The PDK used here is IHP SG13G2 with a modified .lib file: the timing, capacitance and power values were changed, while the .lef, .gds and wire RC files are unchanged. All results below are for the modified .lib, and differ from what the original PDK gives.

===== src/rtl/ram_stream_pkg.sv =====
// Shared types and helpers for the RAM byte-stream loader.
// RAM_STREAM_CHECKSUM_EN adds the DUMP_SUM state to the state encoding.
package ram_stream_pkg;

   localparam int BYTE_W = 8;

   typedef enum logic [2:0] {
      IDLE,
      LOAD_BYTE,
      LOAD_WRITE,
      DUMP_READ,
      DUMP_WAIT,
      DUMP_SEND,
`ifdef RAM_STREAM_CHECKSUM_EN
      DUMP_SUM,
`endif
      FINISH
   } state_t;

   function automatic int bytes_per_word(input int width);
      return (width + BYTE_W - 1) / BYTE_W;
   endfunction

endpackage


===== src/rtl/ram_stream_loader_shifter.sv =====
// word_byte_shifter: packs rx bytes little-endian into a word on load and
// unpacks a captured RAM word into bytes (LSB first) on dump.
module word_byte_shifter
   import ram_stream_pkg::*;
#(
   parameter int WIDTH = 12
) (
   input  logic              clk,
   input  logic              rstN,
   input  logic              clear,
   input  logic              shift_in,
   input  logic [BYTE_W-1:0] byte_in,
   input  logic              capture,
   input  logic [WIDTH-1:0]  word_in,
   input  logic              shift_out,
   output logic [WIDTH-1:0]  word_out,
   output logic [BYTE_W-1:0] byte_out,
   output logic              last
);

   localparam int BYTES = bytes_per_word(WIDTH);
   localparam int TOT_W = BYTES * BYTE_W;
   localparam int CNT_W = (BYTES > 1) ? $clog2(BYTES) : 1;

   logic [TOT_W-1:0]        sh;
   logic [CNT_W-1:0]        cnt;
   logic [TOT_W+BYTE_W-1:0] pushed;
   logic [CNT_W-1:0]        cnt_adv;

   // New bytes enter at the top, so after BYTES shifts byte 0 sits in bits [7:0].
   assign pushed  = {byte_in, sh};
   assign last    = (cnt == CNT_W'(BYTES - 1));
   assign cnt_adv = last ? '0 : cnt + CNT_W'(1);

   always_ff @(posedge clk) begin
      if (!rstN) begin
         sh  <= '0;
         cnt <= '0;
      end else if (clear) begin
         sh  <= '0;
         cnt <= '0;
      end else if (capture) begin
         sh  <= TOT_W'(word_in);
         cnt <= '0;
      end else if (shift_in) begin
         sh  <= pushed[TOT_W+BYTE_W-1:BYTE_W];
         cnt <= cnt_adv;
      end else if (shift_out) begin
         sh  <= sh >> BYTE_W;
         cnt <= cnt_adv;
      end
   end

   assign word_out = sh[WIDTH-1:0];
   assign byte_out = sh[BYTE_W-1:0];

endmodule


===== src/rtl/ram_stream_loader.sv =====
// Byte-stream front end that loads/dumps a WIDTH x DEPTH registered-read RAM.
// Define RAM_STREAM_CHECKSUM_EN to append a mod-256 checksum byte to dumps.
module ram_stream_loader
   import ram_stream_pkg::*;
#(
   parameter int WIDTH      = 12,
   parameter int DEPTH      = 256,
   parameter int ADDR_WIDTH = $clog2(DEPTH)
) (
   input  logic                  clk,
   input  logic                  rstN,
   input  logic                  start_load,
   input  logic                  start_dump,
   input  logic [ADDR_WIDTH:0]   word_count,
   input  logic [7:0]            rx_data,
   input  logic                  rx_valid,
   output logic                  rx_ready,
   output logic [7:0]            tx_data,
   output logic                  tx_valid,
   input  logic                  tx_ready,
   output logic                  mem_wrEn,
   output logic [WIDTH-1:0]      mem_dataIn,
   output logic [ADDR_WIDTH-1:0] mem_addr,
   input  logic [WIDTH-1:0]      mem_dataOut,
   output logic                  busy,
   output logic                  done
);

   localparam int CW = ADDR_WIDTH + 1;
   localparam logic [CW-1:0] DEPTH_C = CW'(DEPTH);

   state_t          state, state_n;
   logic [CW-1:0]   idx, idx_n, total, total_n, clamped, idx_inc;
   logic            clear, shift_in, capture, shift_out, last;
   logic [WIDTH-1:0] word_out;
   logic [7:0]      byte_out;
`ifdef RAM_STREAM_CHECKSUM_EN
   logic [7:0]      sum, sum_n;
`endif

   word_byte_shifter #(.WIDTH(WIDTH)) u_shifter (
      .clk       (clk),
      .rstN      (rstN),
      .clear     (clear),
      .shift_in  (shift_in),
      .byte_in   (rx_data),
      .capture   (capture),
      .word_in   (mem_dataOut),
      .shift_out (shift_out),
      .word_out  (word_out),
      .byte_out  (byte_out),
      .last      (last)
   );

   assign clamped = (word_count > DEPTH_C) ? DEPTH_C : word_count;
   assign idx_inc = idx + CW'(1);

   always_ff @(posedge clk) begin
      if (!rstN) begin
         state <= IDLE;
         idx   <= '0;
         total <= '0;
`ifdef RAM_STREAM_CHECKSUM_EN
         sum   <= '0;
`endif
      end else begin
         state <= state_n;
         idx   <= idx_n;
         total <= total_n;
`ifdef RAM_STREAM_CHECKSUM_EN
         sum   <= sum_n;
`endif
      end
   end

   always_comb begin
      state_n    = state;
      idx_n      = idx;
      total_n    = total;
`ifdef RAM_STREAM_CHECKSUM_EN
      sum_n      = sum;
`endif
      clear      = 1'b0;
      shift_in   = 1'b0;
      capture    = 1'b0;
      shift_out  = 1'b0;
      rx_ready   = 1'b0;
      tx_valid   = 1'b0;
      tx_data    = '0;
      mem_wrEn   = 1'b0;
      mem_dataIn = '0;
      mem_addr   = '0;
      busy       = (state != IDLE);
      done       = 1'b0;

      case (state)
         IDLE: begin
            // Load has priority when both starts arrive together.
            if (start_load || start_dump) begin
               clear   = 1'b1;
               idx_n   = '0;
               total_n = clamped;
`ifdef RAM_STREAM_CHECKSUM_EN
               sum_n   = '0;
`endif
               if (clamped == '0)   state_n = FINISH;
               else if (start_load) state_n = LOAD_BYTE;
               else                 state_n = DUMP_READ;
            end
         end
         LOAD_BYTE: begin
            rx_ready = 1'b1;
            if (rx_valid) begin
               shift_in = 1'b1;
               if (last) state_n = LOAD_WRITE;
            end
         end
         LOAD_WRITE: begin
            mem_wrEn   = 1'b1;
            mem_addr   = idx[ADDR_WIDTH-1:0];
            mem_dataIn = word_out;
            idx_n      = idx_inc;
            state_n    = (idx_inc == total) ? FINISH : LOAD_BYTE;
         end
         DUMP_READ: begin
            mem_addr = idx[ADDR_WIDTH-1:0];
            state_n  = DUMP_WAIT;
         end
         DUMP_WAIT: begin
            capture = 1'b1;
            state_n = DUMP_SEND;
         end
         DUMP_SEND: begin
            tx_valid = 1'b1;
            tx_data  = byte_out;
            if (tx_ready) begin
               shift_out = 1'b1;
`ifdef RAM_STREAM_CHECKSUM_EN
               sum_n     = sum + byte_out;
`endif
               if (last) begin
                  idx_n = idx_inc;
                  if (idx_inc != total) state_n = DUMP_READ;
`ifdef RAM_STREAM_CHECKSUM_EN
                  else                  state_n = DUMP_SUM;
`else
                  else                  state_n = FINISH;
`endif
               end
            end
         end
`ifdef RAM_STREAM_CHECKSUM_EN
         DUMP_SUM: begin
            tx_valid = 1'b1;
            tx_data  = sum;
            if (tx_ready) state_n = FINISH;
         end
`endif
         FINISH: begin
            // One spare cycle lets the RAM commit the last write before any read.
            done    = 1'b1;
            state_n = IDLE;
         end
         default: state_n = IDLE;
      endcase
   end

endmodule


===== config.mk =====
export PLATFORM = ihp-sg13g2
export DESIGN_NAME = ram_stream_loader
export DESIGN_NICKNAME = d
export VERILOG_FILES = /design/src/rtl/ram_stream_pkg.sv /design/src/rtl/ram_stream_loader_shifter.sv /design/src/rtl/ram_stream_loader.sv
export SDC_FILE = /design/constraint.sdc
export NUM_CORES = 1
export LEC_CHECK = 0
export BUFFER_PORTS_ARGS = -buffer_cell sg13g2_buf_2
export CORE_MARGIN = 30
export CORE_UTILIZATION = 55
export CTS_CLUSTER_DIAMETER = 200
export DETAILED_ROUTE_END_ITERATION = 8
export HOLD_SLACK_MARGIN = 0.08
export LIB_FILES = /design/modified/sg13g2_stdcell_typ_1p20V_25C.lib
export PLACE_DENSITY_LB_ADDON = 0.1
export SKIP_CTS_REPAIR_TIMING = 1
export SYNTH_ARGS = -nofsm -noshare
export SYNTH_HDL_FRONTEND = slang
export SYNTH_SLANG_ARGS = --single-unit

===== constraint.sdc =====
create_clock -name clk -period 3 [get_ports clk]
set_input_delay 0.6 -clock clk [delete_from_list [all_inputs] [get_ports clk]]
set_output_delay 0.6 -clock clk [all_outputs]
set_load 0.01 [all_outputs]

===== ihp-sg13g2_excerpts/config.mk =====
# From ihp-sg13g2/config.mk (excerpt)
# The design's config.mk overrides what is set with ?=.
export DONT_USE_CELLS += \
sg13g2_lgcp_1 \
sg13g2_sighold \
sg13g2_slgcp_1 \
sg13g2_dfrbp_2
export CORE_MARGIN ?= 17.5
export PLACE_DENSITY ?= 0.65
export MIN_ROUTING_LAYER    ?= Metal2
export MAX_ROUTING_LAYER    ?= Metal5

===== ihp-sg13g2_excerpts/tech.lef =====
# From ihp-sg13g2/lef/sg13g2_tech.lef (excerpt)
LAYER Metal2
  TYPE ROUTING ;
  DIRECTION VERTICAL ;
  PITCH 0.48 ;
  WIDTH 0.20 ;
END Metal2
LAYER Metal3
  TYPE ROUTING ;
  DIRECTION HORIZONTAL ;
  PITCH 0.42 ;
  WIDTH 0.20 ;
END Metal3
LAYER Metal4
  TYPE ROUTING ;
  DIRECTION VERTICAL ;
  PITCH 0.48 ;
  WIDTH 0.20 ;
END Metal4
LAYER Metal5
  TYPE ROUTING ;
  DIRECTION HORIZONTAL ;
  PITCH 0.42 ;
  WIDTH 0.20 ;
END Metal5
# From ihp-sg13g2/lef/sg13g2_stdcell.lef (excerpt)
SITE CoreSite
  CLASS CORE ;
  SIZE 0.48 BY 3.78 ;
END CoreSite

===== ihp-sg13g2_excerpts/setRC.tcl =====
# From ihp-sg13g2/setRC.tcl (excerpt)
# Resistance in kohm and capacitance in pF, per um of wire. Final timing uses extracted values instead.
set_layer_rc -layer Metal2 -resistance 2.53519E-03 -capacitance 1.69121E-04
set_layer_rc -layer Metal3 -resistance 1.54329E-03 -capacitance 1.82832E-04
set_layer_rc -layer Metal4 -resistance 6.31424E-04 -capacitance 1.66454E-04
set_layer_rc -layer Metal5 -resistance 6.84051E-04 -capacitance 8.57431E-05
set_wire_rc -signal -resistance 2.07259E-03 -capacitance 1.73072E-04
set_wire_rc -clock -resistance 2.48603E-03 -capacitance 1.44812E-04

===== ihp-sg13g2_excerpts/modified/cells.lib =====
/* modified .lib: these are not the original PDK's values */
/* Excerpt of the modified library that the flow read. Cells: for some kinds of gate, the type with
   the most instances after synthesis (run 1). Some cells of the worst setup path after layout (run
   1) are included. Some of that path's arcs have their delay table, with only the index points near
   the path's slews and loads. Further tables are examples, with their first few index points only.
   Everything else is left out. */
/* /design/modified/sg13g2_stdcell_typ_1p20V_25C.lib (modified) */
library (sg13g2_stdcell_typ_1p20V_25C) {
  delay_model : table_lookup;
  capacitive_load_unit (1,pf);
  leakage_power_unit : "1pW";
  time_unit : "1ns";
  voltage_unit : "1V";
  input_threshold_pct_fall : 50;
  input_threshold_pct_rise : 50;
  nom_voltage : 1.2;
  output_threshold_pct_fall : 50;
  output_threshold_pct_rise : 50;
  slew_lower_threshold_pct_fall : 20;
  slew_lower_threshold_pct_rise : 20;
  slew_upper_threshold_pct_fall : 80;
  slew_upper_threshold_pct_rise : 80;
  power_lut_template (POWER_7x7ds1) {
    variable_1 : input_transition_time;
    variable_2 : total_output_net_capacitance;
  }
  lu_table_template (TIMING_DELAY_7x7ds1) {
    variable_1 : input_net_transition;
    variable_2 : total_output_net_capacitance;
  }
  power_lut_template (passive_POWER_7x1ds1) {
    variable_1 : input_transition_time;
  }
  cell (sg13g2_a22oi_1) {
    area : 10.8486;
    cell_leakage_power : 145.808;
    pin (Y) {
      direction : "output";
      function : "!((A1*A2)+(B1*B2))";
      timing () {
        related_pin : "A1";
        timing_sense : negative_unate;
        timing_type : combinational;
        cell_rise (TIMING_DELAY_7x7ds1) {
          index_1 ("0.0186, 0.0966");
          index_2 ("0.001, 0.0234, 0.039");
          values ( \
            "0.0908465, 0.311724, 0.463245", \
            "0.137807, 0.367678, 0.519826" \
          );
        }
      }
    }
    pin (A1) {
      direction : "input";
      capacitance : 0.00387951;
      rise_capacitance : 0.00385071;
      fall_capacitance : 0.00390831;
    }
    pin (A2) {
      direction : "input";
      capacitance : 0.00386961;
      rise_capacitance : 0.00393383;
      fall_capacitance : 0.00380541;
    }
    pin (B1) {
      direction : "input";
      capacitance : 0.00379734;
      rise_capacitance : 0.00396881;
      fall_capacitance : 0.00362587;
    }
    pin (B2) {
      direction : "input";
      capacitance : 0.00376924;
      rise_capacitance : 0.00384849;
      fall_capacitance : 0.00369;
    }
  }
  cell (sg13g2_and2_1) {
    area : 9.072;
    cell_leakage_power : 154.123;
    pin (X) {
      direction : "output";
      function : "(A*B)";
      timing () {
        related_pin : "B";
        timing_sense : positive_unate;
        timing_type : combinational;
        cell_rise (TIMING_DELAY_7x7ds1) {
          index_1 ("0.0966, 0.174");
          index_2 ("0.001, 0.0234, 0.039");
          values ( \
            "0.13537, 0.227981, 0.28603", \
            "0.163404, 0.257608, 0.315733" \
          );
        }
      }
      internal_power () {
        related_pin : "B";
        rise_power (POWER_7x7ds1) {
          index_1 ("0.0186, 0.0966, 0.174");
          index_2 ("0.001, 0.0234, 0.039");
          values ( \
            "0.00548293, 0.00576533, 0.00576698", \
            "0.00530995, 0.00556275, 0.00563034", \
            "0.00527844, 0.00548916, 0.00551356" \
          );
        }
      }
    }
    pin (A) {
      direction : "input";
      capacitance : 0.00239001;
      rise_capacitance : 0.00239171;
      fall_capacitance : 0.0023883;
    }
    pin (B) {
      direction : "input";
      capacitance : 0.00238395;
      rise_capacitance : 0.00243413;
      fall_capacitance : 0.00233378;
    }
  }
  cell (sg13g2_buf_1) {
    area : 7.2576;
    cell_leakage_power : 98.1821;
    pin (X) {
      direction : "output";
      function : "A";
      timing () {
        related_pin : "A";
        timing_sense : positive_unate;
        timing_type : combinational;
        cell_rise (TIMING_DELAY_7x7ds1) {
          index_1 ("0.0186, 0.0966, 0.174, 0.3294");
          index_2 ("0.001, 0.0234");
          values ( \
            "0.0715693, 0.166054", \
            "0.119483, 0.214888", \
            "0.149455, 0.245922", \
            "0.191388, 0.291894" \
          );
        }
      }
    }
    pin (A) {
      direction : "input";
      capacitance : 0.00291977;
      rise_capacitance : 0.00295762;
      fall_capacitance : 0.00288192;
    }
  }
  cell (sg13g2_buf_2) {
    area : 9.072;
    pin (X) {
      direction : "output";
      function : "A";
      timing () {
        related_pin : "A";
        timing_sense : positive_unate;
        timing_type : combinational;
        cell_rise (TIMING_DELAY_7x7ds1) {
          index_1 ("0.0186, 0.0966, 0.174");
          index_2 ("0.001, 0.0468, 0.078");
          values ( \
            "0.0807384, 0.181731, 0.244752", \
            "0.134652, 0.237201, 0.300154", \
            "0.169536, 0.274218, 0.337267" \
          );
        }
      }
    }
    pin (A) {
      direction : "input";
      capacitance : 0.00337885;
      rise_capacitance : 0.00343527;
      fall_capacitance : 0.00332242;
    }
  }
  cell (sg13g2_dfrbpq_1) {
    area : 48.9888;
    cell_leakage_power : 495.201;
    pin (Q) {
      direction : "output";
      function : "IQ";
      timing () {
        related_pin : "CLK";
        timing_sense : non_unate;
        timing_type : rising_edge;
        cell_rise (TIMING_DELAY_7x7ds1) {
          index_1 ("0.0186, 0.0966, 0.174");
          index_2 ("0.001, 0.0234, 0.039, 0.0648");
          values ( \
            "0.196953, 0.279161, 0.333739, 0.424295", \
            "0.244293, 0.327225, 0.381949, 0.472054", \
            "0.276636, 0.359415, 0.414125, 0.504217" \
          );
        }
      }
    }
    pin (CLK) {
      direction : "input";
      capacitance : 0.00271429;
      rise_capacitance : 0.00290996;
      fall_capacitance : 0.002486;
      internal_power () {
        rise_power (passive_POWER_7x1ds1) {
          index_1 ("0.0186, 0.0966, 0.174");
          values ( \
            "0.00883744, 0.0085284, 0.00854952" \
          );
        }
      }
    }
    pin (D) {
      direction : "input";
      capacitance : 0.00139123;
      rise_capacitance : 0.00138134;
      fall_capacitance : 0.00140113;
    }
    pin (RESET_B) {
      direction : "input";
      capacitance : 0.00498493;
      rise_capacitance : 0.00499466;
      fall_capacitance : 0.00497681;
    }
    ff (IQ,IQN) {
      clear : "RESET_B'";
      clocked_on : "CLK";
      next_state : "D";
    }
  }
  cell (sg13g2_inv_1) {
    area : 5.4432;
    cell_leakage_power : 34.0217;
    pin (Y) {
      direction : "output";
      function : "!(A)";
      timing () {
        related_pin : "A";
        timing_sense : negative_unate;
        timing_type : combinational;
        cell_rise (TIMING_DELAY_7x7ds1) {
          index_1 ("0.0186, 0.0966, 0.174");
          index_2 ("0.001, 0.0234, 0.039");
          values ( \
            "0.0197421, 0.081501, 0.123012", \
            "0.0382401, 0.122284, 0.165448", \
            "0.0474809, 0.154589, 0.202788" \
          );
        }
      }
    }
    pin (A) {
      direction : "input";
      capacitance : 0.00367034;
      rise_capacitance : 0.00373658;
      fall_capacitance : 0.00360411;
    }
  }
  cell (sg13g2_mux2_1) {
    area : 18.144;
    cell_leakage_power : 251.266;
    pin (X) {
      direction : "output";
      function : "(!S*A0)+(S*A1)";
      timing () {
        related_pin : "A0";
        timing_sense : positive_unate;
        timing_type : combinational;
        cell_rise (TIMING_DELAY_7x7ds1) {
          index_1 ("0.0186, 0.0966, 0.174");
          index_2 ("0.001, 0.0234");
          values ( \
            "0.0948702, 0.179673", \
            "0.137516, 0.222718", \
            "0.166536, 0.252811" \
          );
        }
      }
    }
    pin (A0) {
      direction : "input";
      capacitance : 0.00244688;
      rise_capacitance : 0.00248425;
      fall_capacitance : 0.00240951;
    }
    pin (A1) {
      direction : "input";
      capacitance : 0.00253846;
      rise_capacitance : 0.00257567;
      fall_capacitance : 0.00250124;
    }
    pin (S) {
      direction : "input";
      capacitance : 0.00444427;
      rise_capacitance : 0.004485;
      fall_capacitance : 0.00440355;
    }
  }
  cell (sg13g2_nand3_1) {
    area : 9.072;
    cell_leakage_power : 69.7478;
    pin (Y) {
      direction : "output";
      function : "!(A*B*C)";
      timing () {
        related_pin : "A";
        timing_sense : negative_unate;
        timing_type : combinational;
        cell_rise (TIMING_DELAY_7x7ds1) {
          index_1 ("0.0186, 0.0966");
          index_2 ("0.001, 0.0234");
          values ( \
            "0.0407336, 0.142126", \
            "0.0783778, 0.210465" \
          );
        }
      }
    }
    pin (A) {
      direction : "input";
      capacitance : 0.00259179;
      rise_capacitance : 0.00262417;
      fall_capacitance : 0.00255942;
    }
    pin (B) {
      direction : "input";
      capacitance : 0.00270854;
      rise_capacitance : 0.00280342;
      fall_capacitance : 0.00261366;
    }
    pin (C) {
      direction : "input";
      capacitance : 0.00268125;
      rise_capacitance : 0.00279023;
      fall_capacitance : 0.00257228;
    }
  }
  cell (sg13g2_nor2_1) {
    area : 7.2576;
    cell_leakage_power : 52.2418;
    pin (Y) {
      direction : "output";
      function : "!(A+B)";
      internal_power () {
        related_pin : "B";
        rise_power (POWER_7x7ds1) {
          index_1 ("0.0186, 0.0966");
          index_2 ("0.001, 0.0234, 0.039");
          values ( \
            "0.00173909, 0.00206437, 0.00206633", \
            "0.00167415, 0.00186717, 0.00189482" \
          );
        }
      }
    }
    pin (A) {
      direction : "input";
      capacitance : 0.00374004;
      rise_capacitance : 0.00370498;
      fall_capacitance : 0.00377509;
    }
    pin (B) {
      direction : "input";
      capacitance : 0.00359044;
      rise_capacitance : 0.00368111;
      fall_capacitance : 0.00349977;
    }
  }
  cell (sg13g2_nor2b_2) {
    area : 12.7008;
    pin (Y) {
      direction : "output";
      function : "!(A+!B_N)";
      timing () {
        related_pin : "B_N";
        timing_sense : positive_unate;
        timing_type : combinational;
        cell_rise (TIMING_DELAY_7x7ds1) {
          index_1 ("0.174, 0.3294");
          index_2 ("0.001, 0.0468");
          values ( \
            "0.242529, 0.475664", \
            "0.305912, 0.541781" \
          );
        }
      }
    }
    pin (A) {
      direction : "input";
      capacitance : 0.00697613;
      rise_capacitance : 0.00716842;
      fall_capacitance : 0.00678386;
    }
    pin (B_N) {
      direction : "input";
      capacitance : 0.00329698;
      rise_capacitance : 0.00335177;
      fall_capacitance : 0.00324218;
    }
  }
  cell (sg13g2_o21ai_1) {
    area : 9.072;
    cell_leakage_power : 69.652;
    pin (Y) {
      direction : "output";
      function : "!((A1+A2)*B1)";
      timing () {
        related_pin : "A1";
        timing_sense : negative_unate;
        timing_type : combinational;
        cell_rise (TIMING_DELAY_7x7ds1) {
          index_1 ("0.0186, 0.0966");
          index_2 ("0.001, 0.0234");
          values ( \
            "0.0868939, 0.290715", \
            "0.123953, 0.332842" \
          );
        }
      }
    }
    pin (A1) {
      direction : "input";
      capacitance : 0.00451788;
      rise_capacitance : 0.004642;
      fall_capacitance : 0.00439375;
    }
    pin (A2) {
      direction : "input";
      capacitance : 0.0044764;
      rise_capacitance : 0.0047269;
      fall_capacitance : 0.0042259;
    }
    pin (B1) {
      direction : "input";
      capacitance : 0.0043009;
      rise_capacitance : 0.00442149;
      fall_capacitance : 0.00418032;
    }
  }
  cell (sg13g2_or2_1) {
    area : 9.072;
    cell_leakage_power : 89.6181;
    pin (X) {
      direction : "output";
      function : "(A+B)";
      timing () {
        related_pin : "A";
        timing_sense : positive_unate;
        timing_type : combinational;
        cell_rise (TIMING_DELAY_7x7ds1) {
          index_1 ("0.0186, 0.0966, 0.174");
          index_2 ("0.001, 0.0234");
          values ( \
            "0.0879321, 0.190852", \
            "0.145907, 0.249644", \
            "0.183295, 0.288388" \
          );
        }
      }
    }
    pin (A) {
      direction : "input";
      capacitance : 0.00301187;
      rise_capacitance : 0.00300035;
      fall_capacitance : 0.00302339;
    }
    pin (B) {
      direction : "input";
      capacitance : 0.00280249;
      rise_capacitance : 0.00286573;
      fall_capacitance : 0.00273923;
    }
  }
  cell (sg13g2_tiehi) {
    area : 7.2576;
    cell_leakage_power : 69.0987;
    pin (L_HI) {
      direction : "output";
      function : "1";
    }
  }
  cell (sg13g2_xnor2_1) {
    area : 14.5152;
    cell_leakage_power : 107.122;
    pin (Y) {
      direction : "output";
      function : "!(A^B)";
      timing () {
        related_pin : "A";
        timing_sense : non_unate;
        timing_type : combinational;
        cell_rise (TIMING_DELAY_7x7ds1) {
          index_1 ("0.0186, 0.0966");
          index_2 ("0.001, 0.0234, 0.039");
          values ( \
            "0.0728908, 0.249796, 0.370305", \
            "0.109797, 0.292901, 0.413898" \
          );
        }
      }
    }
    pin (A) {
      direction : "input";
      capacitance : 0.00680237;
      rise_capacitance : 0.00684253;
      fall_capacitance : 0.00676221;
    }
    pin (B) {
      direction : "input";
      capacitance : 0.00615686;
      rise_capacitance : 0.00618263;
      fall_capacitance : 0.00613108;
    }
  }
}

The following results are with the modified .lib, not the original.
; ---- Yosys cells after proc, flatten, opt, wreduce, memory -nomap -nowiden
; Index checks and enable logic that the tools add are counted.
[totals]
ff_bits = 38
in_bits = 35
out_inout_bits = 33
elab_cells = 71
[classes]
add_sub_neg = 2
order_cmp = 1
eq_ne = 13
n_mux = 35
n_bitwise = 1
n_reduce_logical = 13
[ops]
columns = operator, count
row1 = $mux W9, 4
row2 = $mux W16, 2
row3 = $pmux W9 S3, 1
row4 = $mux W12, 2
row5 = $mux W3, 8
row6 = $pmux W3 S6, 1
row7 = $mux W8, 2
row8 = $mux W1, 14
row9 = $add A9 B1 Y9 const B, 1
row10 = $eq A3 B3 Y1 const B, 3
row11 = $eq A9 B9 Y1, 1
row12 = $gt A9 B9 Y1 const B, 1
row13 = $logic_not A9 Y1, 1
row14 = $ne A9 B9 Y1, 1
row15 = $reduce_bool A3 Y1, 3
row16 = $eq A3 B2 Y1 const B, 2
row17 = $ne A2 B2 Y1 const B, 3
row18 = $reduce_and A5 Y1, 1
row19 = $ne A2 B1 Y1 const B, 2
row20 = $reduce_and A4 Y1, 1
row21 = $reduce_or A2 Y1, 2
row22 = $eq A3 B1 Y1 const B, 1
row23 = $logic_not A3 Y1, 1
row24 = $reduce_or A3 Y1, 1
row25 = 6 further kinds, 6

; ---- Depth between registers and ports, before layout
; Gate-level depths: netlist (run 1).
[depth]
word_depth = 6
depth_mapped = 9
ltp_nobuf = 6

; ---- By module
; Synthesis (run 1) repeated with hierarchy kept, for this count alone.
[unflattened]
cells_unflattened = 322
hier_area_um2 = 4597.5
[modules_own_cells]
columns = mod, instances, cells_per_inst, area_per_inst_um2
row1 = ram_stream_loader, 1, 220, 2850.4
row2 = word_byte_shifter, 1, 102, 1747.1

; ---- Worst setup path after synthesis (run 1)
; Ideal clock, no wire load.
[synth_timing]
kind = register -> register
start = register state[1]
end = register idx[8]
t_arrival_ns = 1.871
required_ns = 2.817
path_slack_ns = 0.946
stages_incl_launch_ff = 8
path_buffers = 1
period_less_slack_ns = 2.054
cell_sequence = dfrbpq_1 > nor2b_2 > and2_2 > buf_8 > nor2_2 > nor2_2 > nand4_1 > a21oi_1
[synth_between]
elab_chain_cells = 3
elab_cells_between_ends = 9
classes_between = eq/ne: 5 / mux: 1 / reduce/logical: 3
[synth_rtl]
columns = element, line
row1 = "start, declared", ram_stream_loader.sv:32  ; state_t state, state_n;
row2 = "start signal, assigned", ram_stream_loader.sv:67  ; state <= state_n;
row3 = $eq A3 B3 Y1 (tied with other cells), ram_stream_loader.sv:96  ; case (state)
row4 = $ne A2 B1 Y1 (no line) (tied with other cells), n/a
row5 = $reduce_and A4 Y1 (no line), n/a
row6 = "end signal, assigned", ram_stream_loader.sv:68  ; idx <= idx_n;
row7 = "end, declared", ram_stream_loader.sv:33  ; logic [CW-1:0] idx, idx_n, total, total_n, clamped, idx_inc;
; Several ways; a longest one is shown, not always the timed one.
; A chain may end at the register's enable or synchronous reset.

; ---- Worst setup path after layout (run 1)
[layout_timing]
start = register state[0]
end = output port tx_data[6]
[layout_between]
elab_chain_cells = 2
[layout_rtl]
columns = element, line
row1 = $eq A3 B3 Y1, ram_stream_loader.sv:96
row2 = $mux W8, ram_stream_loader.sv:96
row3 = "end, declared", ram_stream_loader.sv:18  ; output logic [7:0] tx_data,
; No other way between the ends.

; ---- Cells and area after synthesis (run 1), for the excerpt's cell types
[synth_cells_by_type]
columns = lib_cell, count, area_um2
row1 = dfrbpq_1, 38, 1861.6
row2 = nor2_1, 35, 254.0
row3 = and2_1, 34, 308.4
row4 = a22oi_1, 23, 249.5
row5 = o21ai_1, 18, 163.3
row6 = inv_1, 17, 92.5
row7 = buf_1, 14, 101.6
row8 = nand3_1, 13, 117.9
row9 = or2_1, 4, 36.3
row10 = buf_2, 3, 27.2
row11 = mux2_1, 2, 36.3
row12 = xnor2_1, 2, 29.0
row13 = nor2b_2, 2, 25.4
row14 = tiehi, 1, 7.3
row15 = types not in the excerpt (21), 112, 1221.1
row16 = all cells, 318, 4531.5

; ---- Cell delays on the worst setup path of the routed design (run 1)
; With extracted wires. A load is pins plus wire; the timer also models wire resistance, so a delay can differ from the table's value at that load.
[layout_launch]
kind = register -> output
launch_clock_arrival_ns = 0.3633
[layout_path_arcs]
columns = lib_cell, pins, edge_in_out, wire_delay_in_ns, input_slew_ns, fanout, output_load_pF, cell_delay_ns, out_arrival_ns
row1 = dfrbpq_1, CLK->Q, rise->rise, 0.0000, 0.0646, 7, 0.0354, 0.3493, 0.7126
row2 = nor2b_2, B_N->Y, rise->rise, 0.0006, 0.1876, 4, 0.0151, 0.3202, 1.0334
row3 = and2_1, B->X, rise->rise, 0.0000, 0.1456, 6, 0.0380, 0.3008, 1.3342
row4 = buf_1, A->X, rise->rise, 0.0001, 0.2150, 5, 0.0219, 0.2514, 1.5858
row5 = buf_1, A->X, rise->rise, 0.0002, 0.1417, 5, 0.0224, 0.2285, 1.8144
row6 = and2_1, B->X, rise->rise, 0.0005, 0.1432, 1, 0.0056, 0.1714, 1.9863
row7 = buf_2, A->X, rise->rise, 0.0001, 0.0504, 1, 0.0168, 0.1377, 2.1241
[layout_path_end]
t_arrival_ns = 2.1244
required_ns = 2.4000
path_slack_ns = 0.2756

The following results are with the modified .lib, not the original.
==> flow_summary.yaml, run 1 <==
cells_and_area:
  post_route_cells_drive_above_1_share: 0.1932
  final_net_count: 475
  antennaDiodeCount: 0
  flow.area_growth_from_synthesis_pct: 22.46
  layoutNonFillerInstCount: 440
global_route:
  grt.overflow.total: 0
  antenna_found_initial: 0
  grt_start_max_net_pins: 9
  wire_length_of_the_first_global_routing_pass_mm: 16.55
  grt_pass1_vias: 2620
  grt.total_usage: 0.06634
floorplan:
  design.die.area_um2: 22730
  row_count: 23
  initial_core_util: 0.5777
  number_of_tap_cells_added_at_floorplan: 0
  core_region_area_um2: 7845
  floorplan.die.height_um: 150.8
  top_level_ports: 68
  chipWidth_um: 150.8
pwr:
  cellInternalPower_w: 0.0007892
  cellPowerDensity_nw_per_um2: 221.7
  p_leak_nw: 174.6
  vdd_ir_drop_max_v: 0.001760
  clockPowerShare: 0.150
  share_of_power_burned_in_registers: 0.531
  power.switching_fraction: 0.3586
  net-switching-power_w: 0.0004413
  logic_gate_share_of_total_power: 0.318
critical_path:
  cp_slowest_cell: "dfrbpq_1"
  critical_path_rt_ns: 2.40
  worst_setup_path_end_kind: "output port"
  worst_path_buffer_plus_inverter_count: 3
  cp_data_arrival_time_ns: 2.12
  timing.critical_path.slowest_cell_delay_ns: 0.35
  crit_fanout: 7
  critical_path.top_delay_family: "simple AND/OR/NAND/NOR gates"
  worstSetupStartpointType: "flip-flop"
  ws_path_type: "flip-flop to output port"
  cell_chain_of_the_critical_path: "nor2b_2, and2_1, buf_1, buf_1, and2_1, buf_2"
hold_path:
  worst_hold_path_type: "input pin to flip-flop"
timing:
  setup-violations-final: 0
  grt_setup_unrepaired: "no"
  period_minus_slack_ns: 2.724
  slew_headroom: 0.7722
  setup_tns_ns: 0
  actual_transition_at_the_worst_max_transition_pin_ns: 0.5711
  hold_viol: 0
  max_freq_mhz: 367.1
  final_max_slew_viol_count: 0
  timing.final.crit_share: 0.9081
  fanout_violations: 0
  worst_clock_skew_ns: 0.009194
logic_synthesis:
  netlist.area_leader.share: 0.4108
  yosys_warning_count: 1
  ys_top_cells_by_area: "dfrbpq_1 41%, and2_1 6.8%, nor2_1 5.6%, a22oi_1 5.5%, a221oi_1 4.2%"
  synthesis.area_um2: 4532
  synthesis.instances: 318
  synth_seq_cells: 38
  synth_top_area_cell: "dfrbpq_1"
  ys_seq_area_frac: 0.4108
  post_synth_num_cell_types: 35
  synthesized_area_divided_by_synthesized_cell_count_um2: 14.25
route:
  drt.antenna.violating_nets: 0
  detailedRoute.firstIterationViolations: 218
  vias: 2555
  drc_errors: 0
  vias_per_inst: 5.807
  drt_pre_antenna_iters: 4
  metal4_length_um: 447
  wl_mm: 10.71
  avg_wl_per_cell_um: 24.33
  metal3_length_mm: 4.801
  drt-metal2-wl_mm: 5.456
place:
  port_buf_inserts: 67
  detailed_place_hpwl_mm: 8.836
  placed_cells_incl_taps: 429
  finalWeightedCongestion: 0.5251
status:
  status: "finished clean"
cts:
  clk_transition_reported_paths_ns: 0.06
  cts-buffers-inserted: 9
  number_of_buffers_on_the_longest_clock_path: 2
  cts_sinks: 38
  tritoncts: "done"
  cts_max_level: 3
  skew_pair_late_insertion_delay_ns: 0.37
  cts-root-buf: "buf_4"
run:
  cap_violations: 0
[synth_stat cells]
library cell,instances
mux2_1,2
nand2_1,12
a21oi_2,1
inv_1,17
nor3_2,1
buf_1,14
nand2b_1,7
buf_8,3
or3_1,1
nor2b_1,14
xor2_1,2
nand3b_1,4
and2_2,1
buf_2,3
a221oi_1,13
tiehi,1
or2_1,4
xnor2_1,2
and2_1,34
nand4_1,4
nor2b_2,2
nor2_2,3
nand2b_2,1
nand3_1,13
a21oi_1,17
nor3_1,15
and4_1,4
nor4_1,3
a22oi_1,23
and3_1,4
o21ai_1,18
dfrbpq_1,38
a21o_1,1
nor2_1,35
or4_1,1
[metal layers]
| layer | part of all wire | track usage |
|---|---|---|
| Metal2 | 0.51 | 0.1645 |
| Metal3 | 0.45 | 0.1056 |
| Metal4 | 0.042 | 0.002262 |
| Metal5 | 0 | 0 |
[power by group through the flow]
stage	Combinational (W)	Clock [W]	Sequential, W
2_1_floorplan	0.000286	0	0.000651
3_3_place_gp	0.000373	0	0.000663
3_5_place_dp	0.000385	0	0.000665
4_1_cts	0.000388	0.000188	0.000654
5_1_grt	0.000436	0.000211	0.000659
6_report	0.000392	0.000185	0.000654
[flip-flops by register name, summed over array words and instances (netlist names)]
register	count
total	9
idx	9
u_shifter.sh	16
state	3
u_shifter.last	1
[logic make-up after synthesis]
kind of cell / count (synthesis) / synth area share
buf+inv: 37 / 0.06446
other cells: 1 / 0.001602
xor+xnor: 4 / 0.01281
mux: 2 / 0.008008
simple gates: 163 / 0.3295
flops: 38 / 0.4108
compound gates: 73 / 0.1728
[worst register-to-register path, stage delays in order, from the launching register on]
cell	delay (ns)
dfrbpq_1	0.25
buf_1	0.23
or2_1	0.29
nor2_1	0.30
nand2b_2	0.32
nor3_2	0.59
a22oi_1	0.28
inv_1	0.06
[stage by stage]
step	total power, W	instance area, µm²	util	setup slack [ns]	hold WS, ns
2_1_floorplan	0.0009369	4801	-	0.9455	0.4251
3_3_place_gp	0.001036	5405	0.6889	0.5760	0.4481
3_5_place_dp	0.001049	5405	0.6889	0.5021	0.4616
4_1_cts	0.001230	5550	0.7074	0.2676	0.4587
5_1_grt	0.001306	5550	0.7074	0.09073	0.4414
6_report	0.001231	5550	0.7074	0.2756	0.4722
[path summary, 6_finish.rpt]
| path | slack (ns) | to | from | cells after the start |
|---|---|---|---|---|
| setup / recovery | 0.28 | tx_data[6] | state[0]$_SDFFE_PN0P_ | 6 |
| hold / removal | 0.47 | total[8]$_SDFFE_PN0P_ | rstN | 2 |
| setup reg to reg | 0.53 | total[7]$_SDFFE_PN0P_ | state[1]$_SDFFE_PN0P_ | 7 |
| hold reg to reg | 0.49 | total[2]$_SDFFE_PN0P_ | total[2]$_SDFFE_PN0P_ | 2 |
[area by class of cell]
cell class	instances	area, µm²
tie cells	38	275.8
multi-input cells	242	2371
repair buffers	94	803.8
fillers	410	2295
clock buffers	11	145.2
inverters	17	92.53
flip-flops and latches	38	1862
[cell usage in the layout (no fill, tap or decap), drive strengths merged, types with 8 or more instances in the layout]
cell type,n
a21oi,18
a221oi,13
a22oi,23
and2,35
buf,105
dfrbpq,38
inv,17
nand2,12
nand2b,8
nand3,13
nor2,38
nor2b,16
nor3,16
o21ai,18
tiehi,38
Power figures use the tool's default switching activity.
==> run 2, diff against run 1 <==
--- a/config.mk
+++ b/config.mk
@@ -13,6 +13,7 @@
 export HOLD_SLACK_MARGIN = 0.08
 export LIB_FILES = /design/modified/sg13g2_stdcell_typ_1p20V_25C.lib
 export PLACE_DENSITY_LB_ADDON = 0.1
+export REMOVE_ABC_BUFFERS = 1
 export SKIP_CTS_REPAIR_TIMING = 1
 export SYNTH_ARGS = -nofsm -noshare
 export SYNTH_HDL_FRONTEND = slang
The following results are with the modified .lib, not the original.
==> run 2 against run 1 <==
Effect of this change: routed wire length down 6.0%; highest routed layer unchanged; clock power down 4%; critical path depth down 1; sequential share of layout area up 0.066 points; via count down 2.2%; combinational power down 4%; global-route usage down 0.48 points; setup slack better by 0.25 ns; die area unchanged; core utilization down 0.14 points.
==> flow_summary.yaml, run 2 (synthesized netlist as in run 1, its figures left out) <==
status:
  status: "finished clean"
timing:
  whs_ns: 0.4743
  final_max_slew_viol_count: 0
  max_freq_mhz: 404.3
  actual_transition_at_the_worst_max_transition_pin_ns: 0.4960
  slew_headroom: 0.8022
  setup-violations-final: 0
  setup_tns_ns: 0
  timing.final.crit_share: 0.8245
  worst_clock_skew_ns: 0.005190
  period_minus_slack_ns: 2.473
  fanout_violations: 0
  hold_viol: 0
  grt_setup_unrepaired: "no"
critical_path:
  worst_path_buffer_plus_inverter_count: 2
  timing.critical_path.slowest_cell_delay_ns: 0.34
  cp_data_arrival_time_ns: 1.87
  crit_fanout: 7
  critical_path.top_delay_family: "simple AND/OR/NAND/NOR gates"
  cp_common_cell: "and2_1"
  cp_slowest_cell: "dfrbpq_1"
  cell_chain_of_the_critical_path: "nor2b_2, and2_1, buf_1, and2_1, buf_2"
  ws_path_type: "flip-flop to output port"
  worst_setup_path_end_kind: "output port"
  worstSetupStartpointType: "flip-flop"
  critical_path_rt_ns: 2.40
route:
  drt-metal2-wl_mm: 5.258
  metal4_length_um: 135
  avg_wl_per_cell_um: 22.98
  metal3_length_mm: 4.672
  wl_mm: 10.07
  drc_errors: 0
  drt_pre_antenna_iters: 4
  vias: 2498
  drt.antenna.violating_nets: 0
  detailedRoute.firstIterationViolations: 170
  vias_per_inst: 5.703
global_route:
  grt.total_usage: 0.06158
  antenna_found_initial: 0
  grt_pass1_vias: 2535
  wire_length_of_the_first_global_routing_pass_mm: 15.71
  grt_start_max_net_pins: 9
  grt.overflow.total: 0
floorplan:
  core_region_area_um2: 7845
  floorplan.die.height_um: 150.8
  initial_core_util: 0.5777
  number_of_tap_cells_added_at_floorplan: 0
  design.die.area_um2: 22730
  row_count: 23
  chipWidth_um: 150.8
  top_level_ports: 68
place:
  detailed_place_hpwl_mm: 8.347
  finalWeightedCongestion: 0.5306
  port_buf_inserts: 67
pwr:
  vdd_ir_drop_max_v: 0.003596
  cellPowerDensity_nw_per_um2: 218.2
  p_leak_nw: 173.6
cells_and_area:
  mostFrequentLayoutCells: "69 x buf_2, 38 x dfrbpq_1, 38 x tiehi"
  flow.area_growth_from_synthesis_pct: 22.22
  antennaDiodeCount: 0
  post_route_cells_drive_above_1_share: 0.1986
  largest_register: "u_shifter.sh"
  layout_top_registers: "u_shifter.sh x16, idx x9, total x9"
  layout.cells.most_common: "buf_2"
  largest_register_ff_count: 16
  final_net_count: 473
  post-route-util: 0.7061
cts:
  number_of_buffers_on_the_longest_clock_path: 2
  cts-root-buf: "buf_4"
  cts_max_level: 3
  cts-buffers-inserted: 9
  cts_sinks: 38
  tritoncts: "done"
  skew_pair_late_insertion_delay_ns: 0.35
  clk_transition_reported_paths_ns: 0.06
run:
  cap_violations: 0
hold_path:
  worst_hold_path_type: "flip-flop to flip-flop"
-- run 2: cell types whose count changed in the layout (fill, tap and decap cells not counted), sizes merged --
| cell | change |
|---|---|
| buf | -2 |
-- run 2: final timing paths --
check	slack (ns)	end	cells after the start	from
hold reg to reg	0.47	u_shifter.sh[9]$_SDFFE_PP0P_	2	u_shifter.sh[9]$_SDFFE_PP0P_
setup reg to reg	0.59	u_shifter.sh[4]$_SDFFE_PP0P_	8	state[0]$_SDFFE_PN0P_
hold / removal	0.47	u_shifter.sh[9]$_SDFFE_PP0P_	2	u_shifter.sh[9]$_SDFFE_PP0P_
setup / recovery	0.53	tx_data[3]	5	state[0]$_SDFFE_PN0P_
-- run 2: area by class of cell --
type	instances	area [µm²]
tie	38	275.8
inverter	17	92.53
multi-input combinational	242	2371
fill	435	2306
timing repair buffer	92	792.9
clock buffer	11	145.2
sequential	38	1862
-- run 2: stage by stage --
stage / total power, W / worst slack (ns) / cells / instance area, µm²
floorplan: 0.0009140 / 0.7245 / 335 / 4601
global placement: 0.001031 / 0.6534 / 427 / 5394
detailed placement: 0.001036 / 0.6319 / 427 / 5394
CTS: 0.001216 / 0.4989 / 438 / 5539
global route: 0.001287 / 0.3246 / 438 / 5539
finish: 0.001208 / 0.5266 / 438 / 5539
-- run 2: layer usage --
layer,up-vias,track usage,part of all wire
Metal5,-,0,0
Metal3,36,0.1016,0.46
Metal1,1351,-,-
Metal4,0,0,0.013
Metal2,1111,0.1501,0.52
-- run 2: worst register-to-register path, stage by stage, from the launching register on --
cell and delay [ns]:
dfrbpq_1 0.34, nor2b_2 0.32, and2_1 0.25, buf_1 0.25, a21oi_2 0.30, buf_1 0.29, nor2b_1 0.16, a221oi_1 0.12
nor3_1 0.19
-- run 2: where the power goes --
part	switching (W)	internal (W)
clock	0.000114	0.0000641
sequential	0.0000414	0.000613
combinational	0.000265	0.000111
total	0.000420	0.000788
==> run 3, diff against run 2 <==
==> constraint.sdc (replaced) <==
create_clock -name clk -period 2.49 [get_ports clk]
set_input_delay 0.498 -clock clk [delete_from_list [all_inputs] [get_ports clk]]
set_output_delay 0.498 -clock clk [all_outputs]
set_load 0.01 [all_outputs]
The following results are with the modified .lib, not the original.
==> run 3 against run 2 <==
Effect of this change: power grew 22%; die area is the same; clock power grew 22%; critical endpoint is now tx_data[1]; highest routed layer unchanged.
==> flow_summary.yaml, run 3 (synthesized netlist as in run 1, its figures left out) <==
floorplan:
  floorplan.die.height_um: 150.8
  design.die.area_um2: 22730
  core_region_area_um2: 7845
  number_of_tap_cells_added_at_floorplan: 0
  row_count: 23
  initial_core_util: 0.5777
  top_level_ports: 68
  chipWidth_um: 150.8
global_route:
  grt_pass1_vias: 2504
  grt_start_max_net_pins: 9
  grt.overflow.total: 0
  grt.total_usage: 0.06306
  wire_length_of_the_first_global_routing_pass_mm: 15.63
  antenna_found_initial: 0
route:
  vias_per_inst: 5.788
  avg_wl_per_cell_um: 23.34
  vias: 2570
  drt_pre_antenna_iters: 4
  wl_mm: 10.36
  drt.antenna.violating_nets: 0
  drc_errors: 0
  routed.top_layer: "Metal4"
  detailedRoute.firstIterationViolations: 185
  drt-metal2-wl_mm: 5.402
  metal3_length_mm: 4.659
  metal4_length_um: 302
timing:
  timing.final.crit_share: 0.9375
  max_freq_mhz: 428.4
  worst_clock_skew_ns: 0.006511
  setup-violations-final: 0
  setup_tns_ns: 0
  hold_viol: 0
  fanout_violations: 0
  actual_transition_at_the_worst_max_transition_pin_ns: 0.4934
  grt_setup_unrepaired: "no"
  period_minus_slack_ns: 2.334
  slew_headroom: 0.8032
  final_max_slew_viol_count: 0
critical_path:
  worstSetupStartpointType: "flip-flop"
  worst_path_buffer_plus_inverter_count: 2
  cp_slowest_cell: "dfrbpq_1"
  worst_setup_path_end_kind: "output port"
  timing.critical_path.slowest_cell_delay_ns: 0.34
  cp_data_arrival_time_ns: 1.84
  ws_path_type: "flip-flop to output port"
  cell_chain_of_the_critical_path: "nor2b_2, and2_2, buf_1, and2_1, buf_2"
  critical_path_rt_ns: 1.99
  crit_fanout: 7
  critical_path.top_delay_family: "simple AND/OR/NAND/NOR gates"
run:
  cap_violations: 0
cells_and_area:
  antennaDiodeCount: 0
  final-seq-area_um2: 1862
  largest_register: "u_shifter.sh"
  layout.cells.most_common: "buf_2"
  layout_top_registers: "u_shifter.sh x16, idx x9, total x9"
  mostFrequentLayoutCells: "68 x buf_2, 38 x dfrbpq_1, 38 x tiehi"
  largest_register_ff_count: 16
  fillCellCount: 421
  flow.area_growth_from_synthesis_pct: 23.54
  finish.instance_area_um2: 5599
  footprint_of_the_multi_input_gates_um2: 2373
  post_route_cells_drive_above_1_share: 0.1982
  final_net_count: 479
place:
  finalWeightedCongestion: 0.5317
  port_buf_inserts: 67
  detailed_place_hpwl_mm: 8.563
  dpl-instance-area_um2: 5452
cts:
  cts_sinks: 38
  tritoncts: "done"
  skew_pair_late_insertion_delay_ns: 0.37
  cts-buffers-inserted: 9
  cts-root-buf: "buf_4"
  number_of_buffers_on_the_longest_clock_path: 2
  cts_max_level: 3
  clk_transition_reported_paths_ns: 0.06
status:
  status: "finished clean"
pwr:
  cellPowerDensity_nw_per_um2: 262.5
  vdd_ir_drop_max_v: 0.004326
  p_leak_nw: 173.8
hold_path:
  worst_hold_path_type: "input pin to flip-flop"
## run 3: area by class of cell
class,count,share of cell area
tie cells,38,0.04925
repair buffers,98,0.1520
inverters,17,0.01653
flip-flops and latches,38,0.3325
clock buffers,11,0.02592
multi-input cells,242,0.4238
## run 3: path summary, 6_finish.rpt
kind                                       end                          from  cells past startpoint  slack (ns)
setup / recovery                    tx_data[1]         state[0]$_SDFFE_PN0P_                      5        0.16
hold / removal           total[8]$_SDFFE_PN0P_                          rstN                      2        0.37
setup reg to reg         state[2]$_SDFFE_PN0P_           idx[0]$_SDFFE_PN0P_                      7        0.17
hold reg to reg   u_shifter.sh[8]$_SDFFE_PP0P_  u_shifter.sh[8]$_SDFFE_PP0P_                      2        0.47
## run 3: power by group
group          internal (W)  switching (W)
clock network     0.0000773       0.000140
registers          0.000739      0.0000557
logic              0.000138       0.000320
total              0.000954       0.000515
## run 3: metrics by stage
| step | instances | total power (W) | hold WS (ns) | setup WS [ns] | utilization |
|---|---|---|---|---|---|
| after floorplan | 335 | 0.001101 | 0.4251 | 0.2145 | - |
| after global placement | 433 | 0.001247 | 0.4401 | 0.2325 | 0.6950 |
| after detailed placement | 433 | 0.001261 | 0.4445 | 0.1841 | 0.6950 |
| after CTS | 444 | 0.001476 | 0.3494 | 0.08031 | 0.7135 |
| after global routing | 444 | 0.001562 | 0.3318 | 0.008857 | 0.7137 |
| final | 444 | 0.001470 | 0.3657 | 0.1556 | 0.7137 |
## run 3: metal layers
layer	vias to the layer above	GRT usage
Metal1	1367	-
Metal2	1150	0.1571
Metal4	0	0.001439
Metal5	-	0
Metal3	53	0.1003
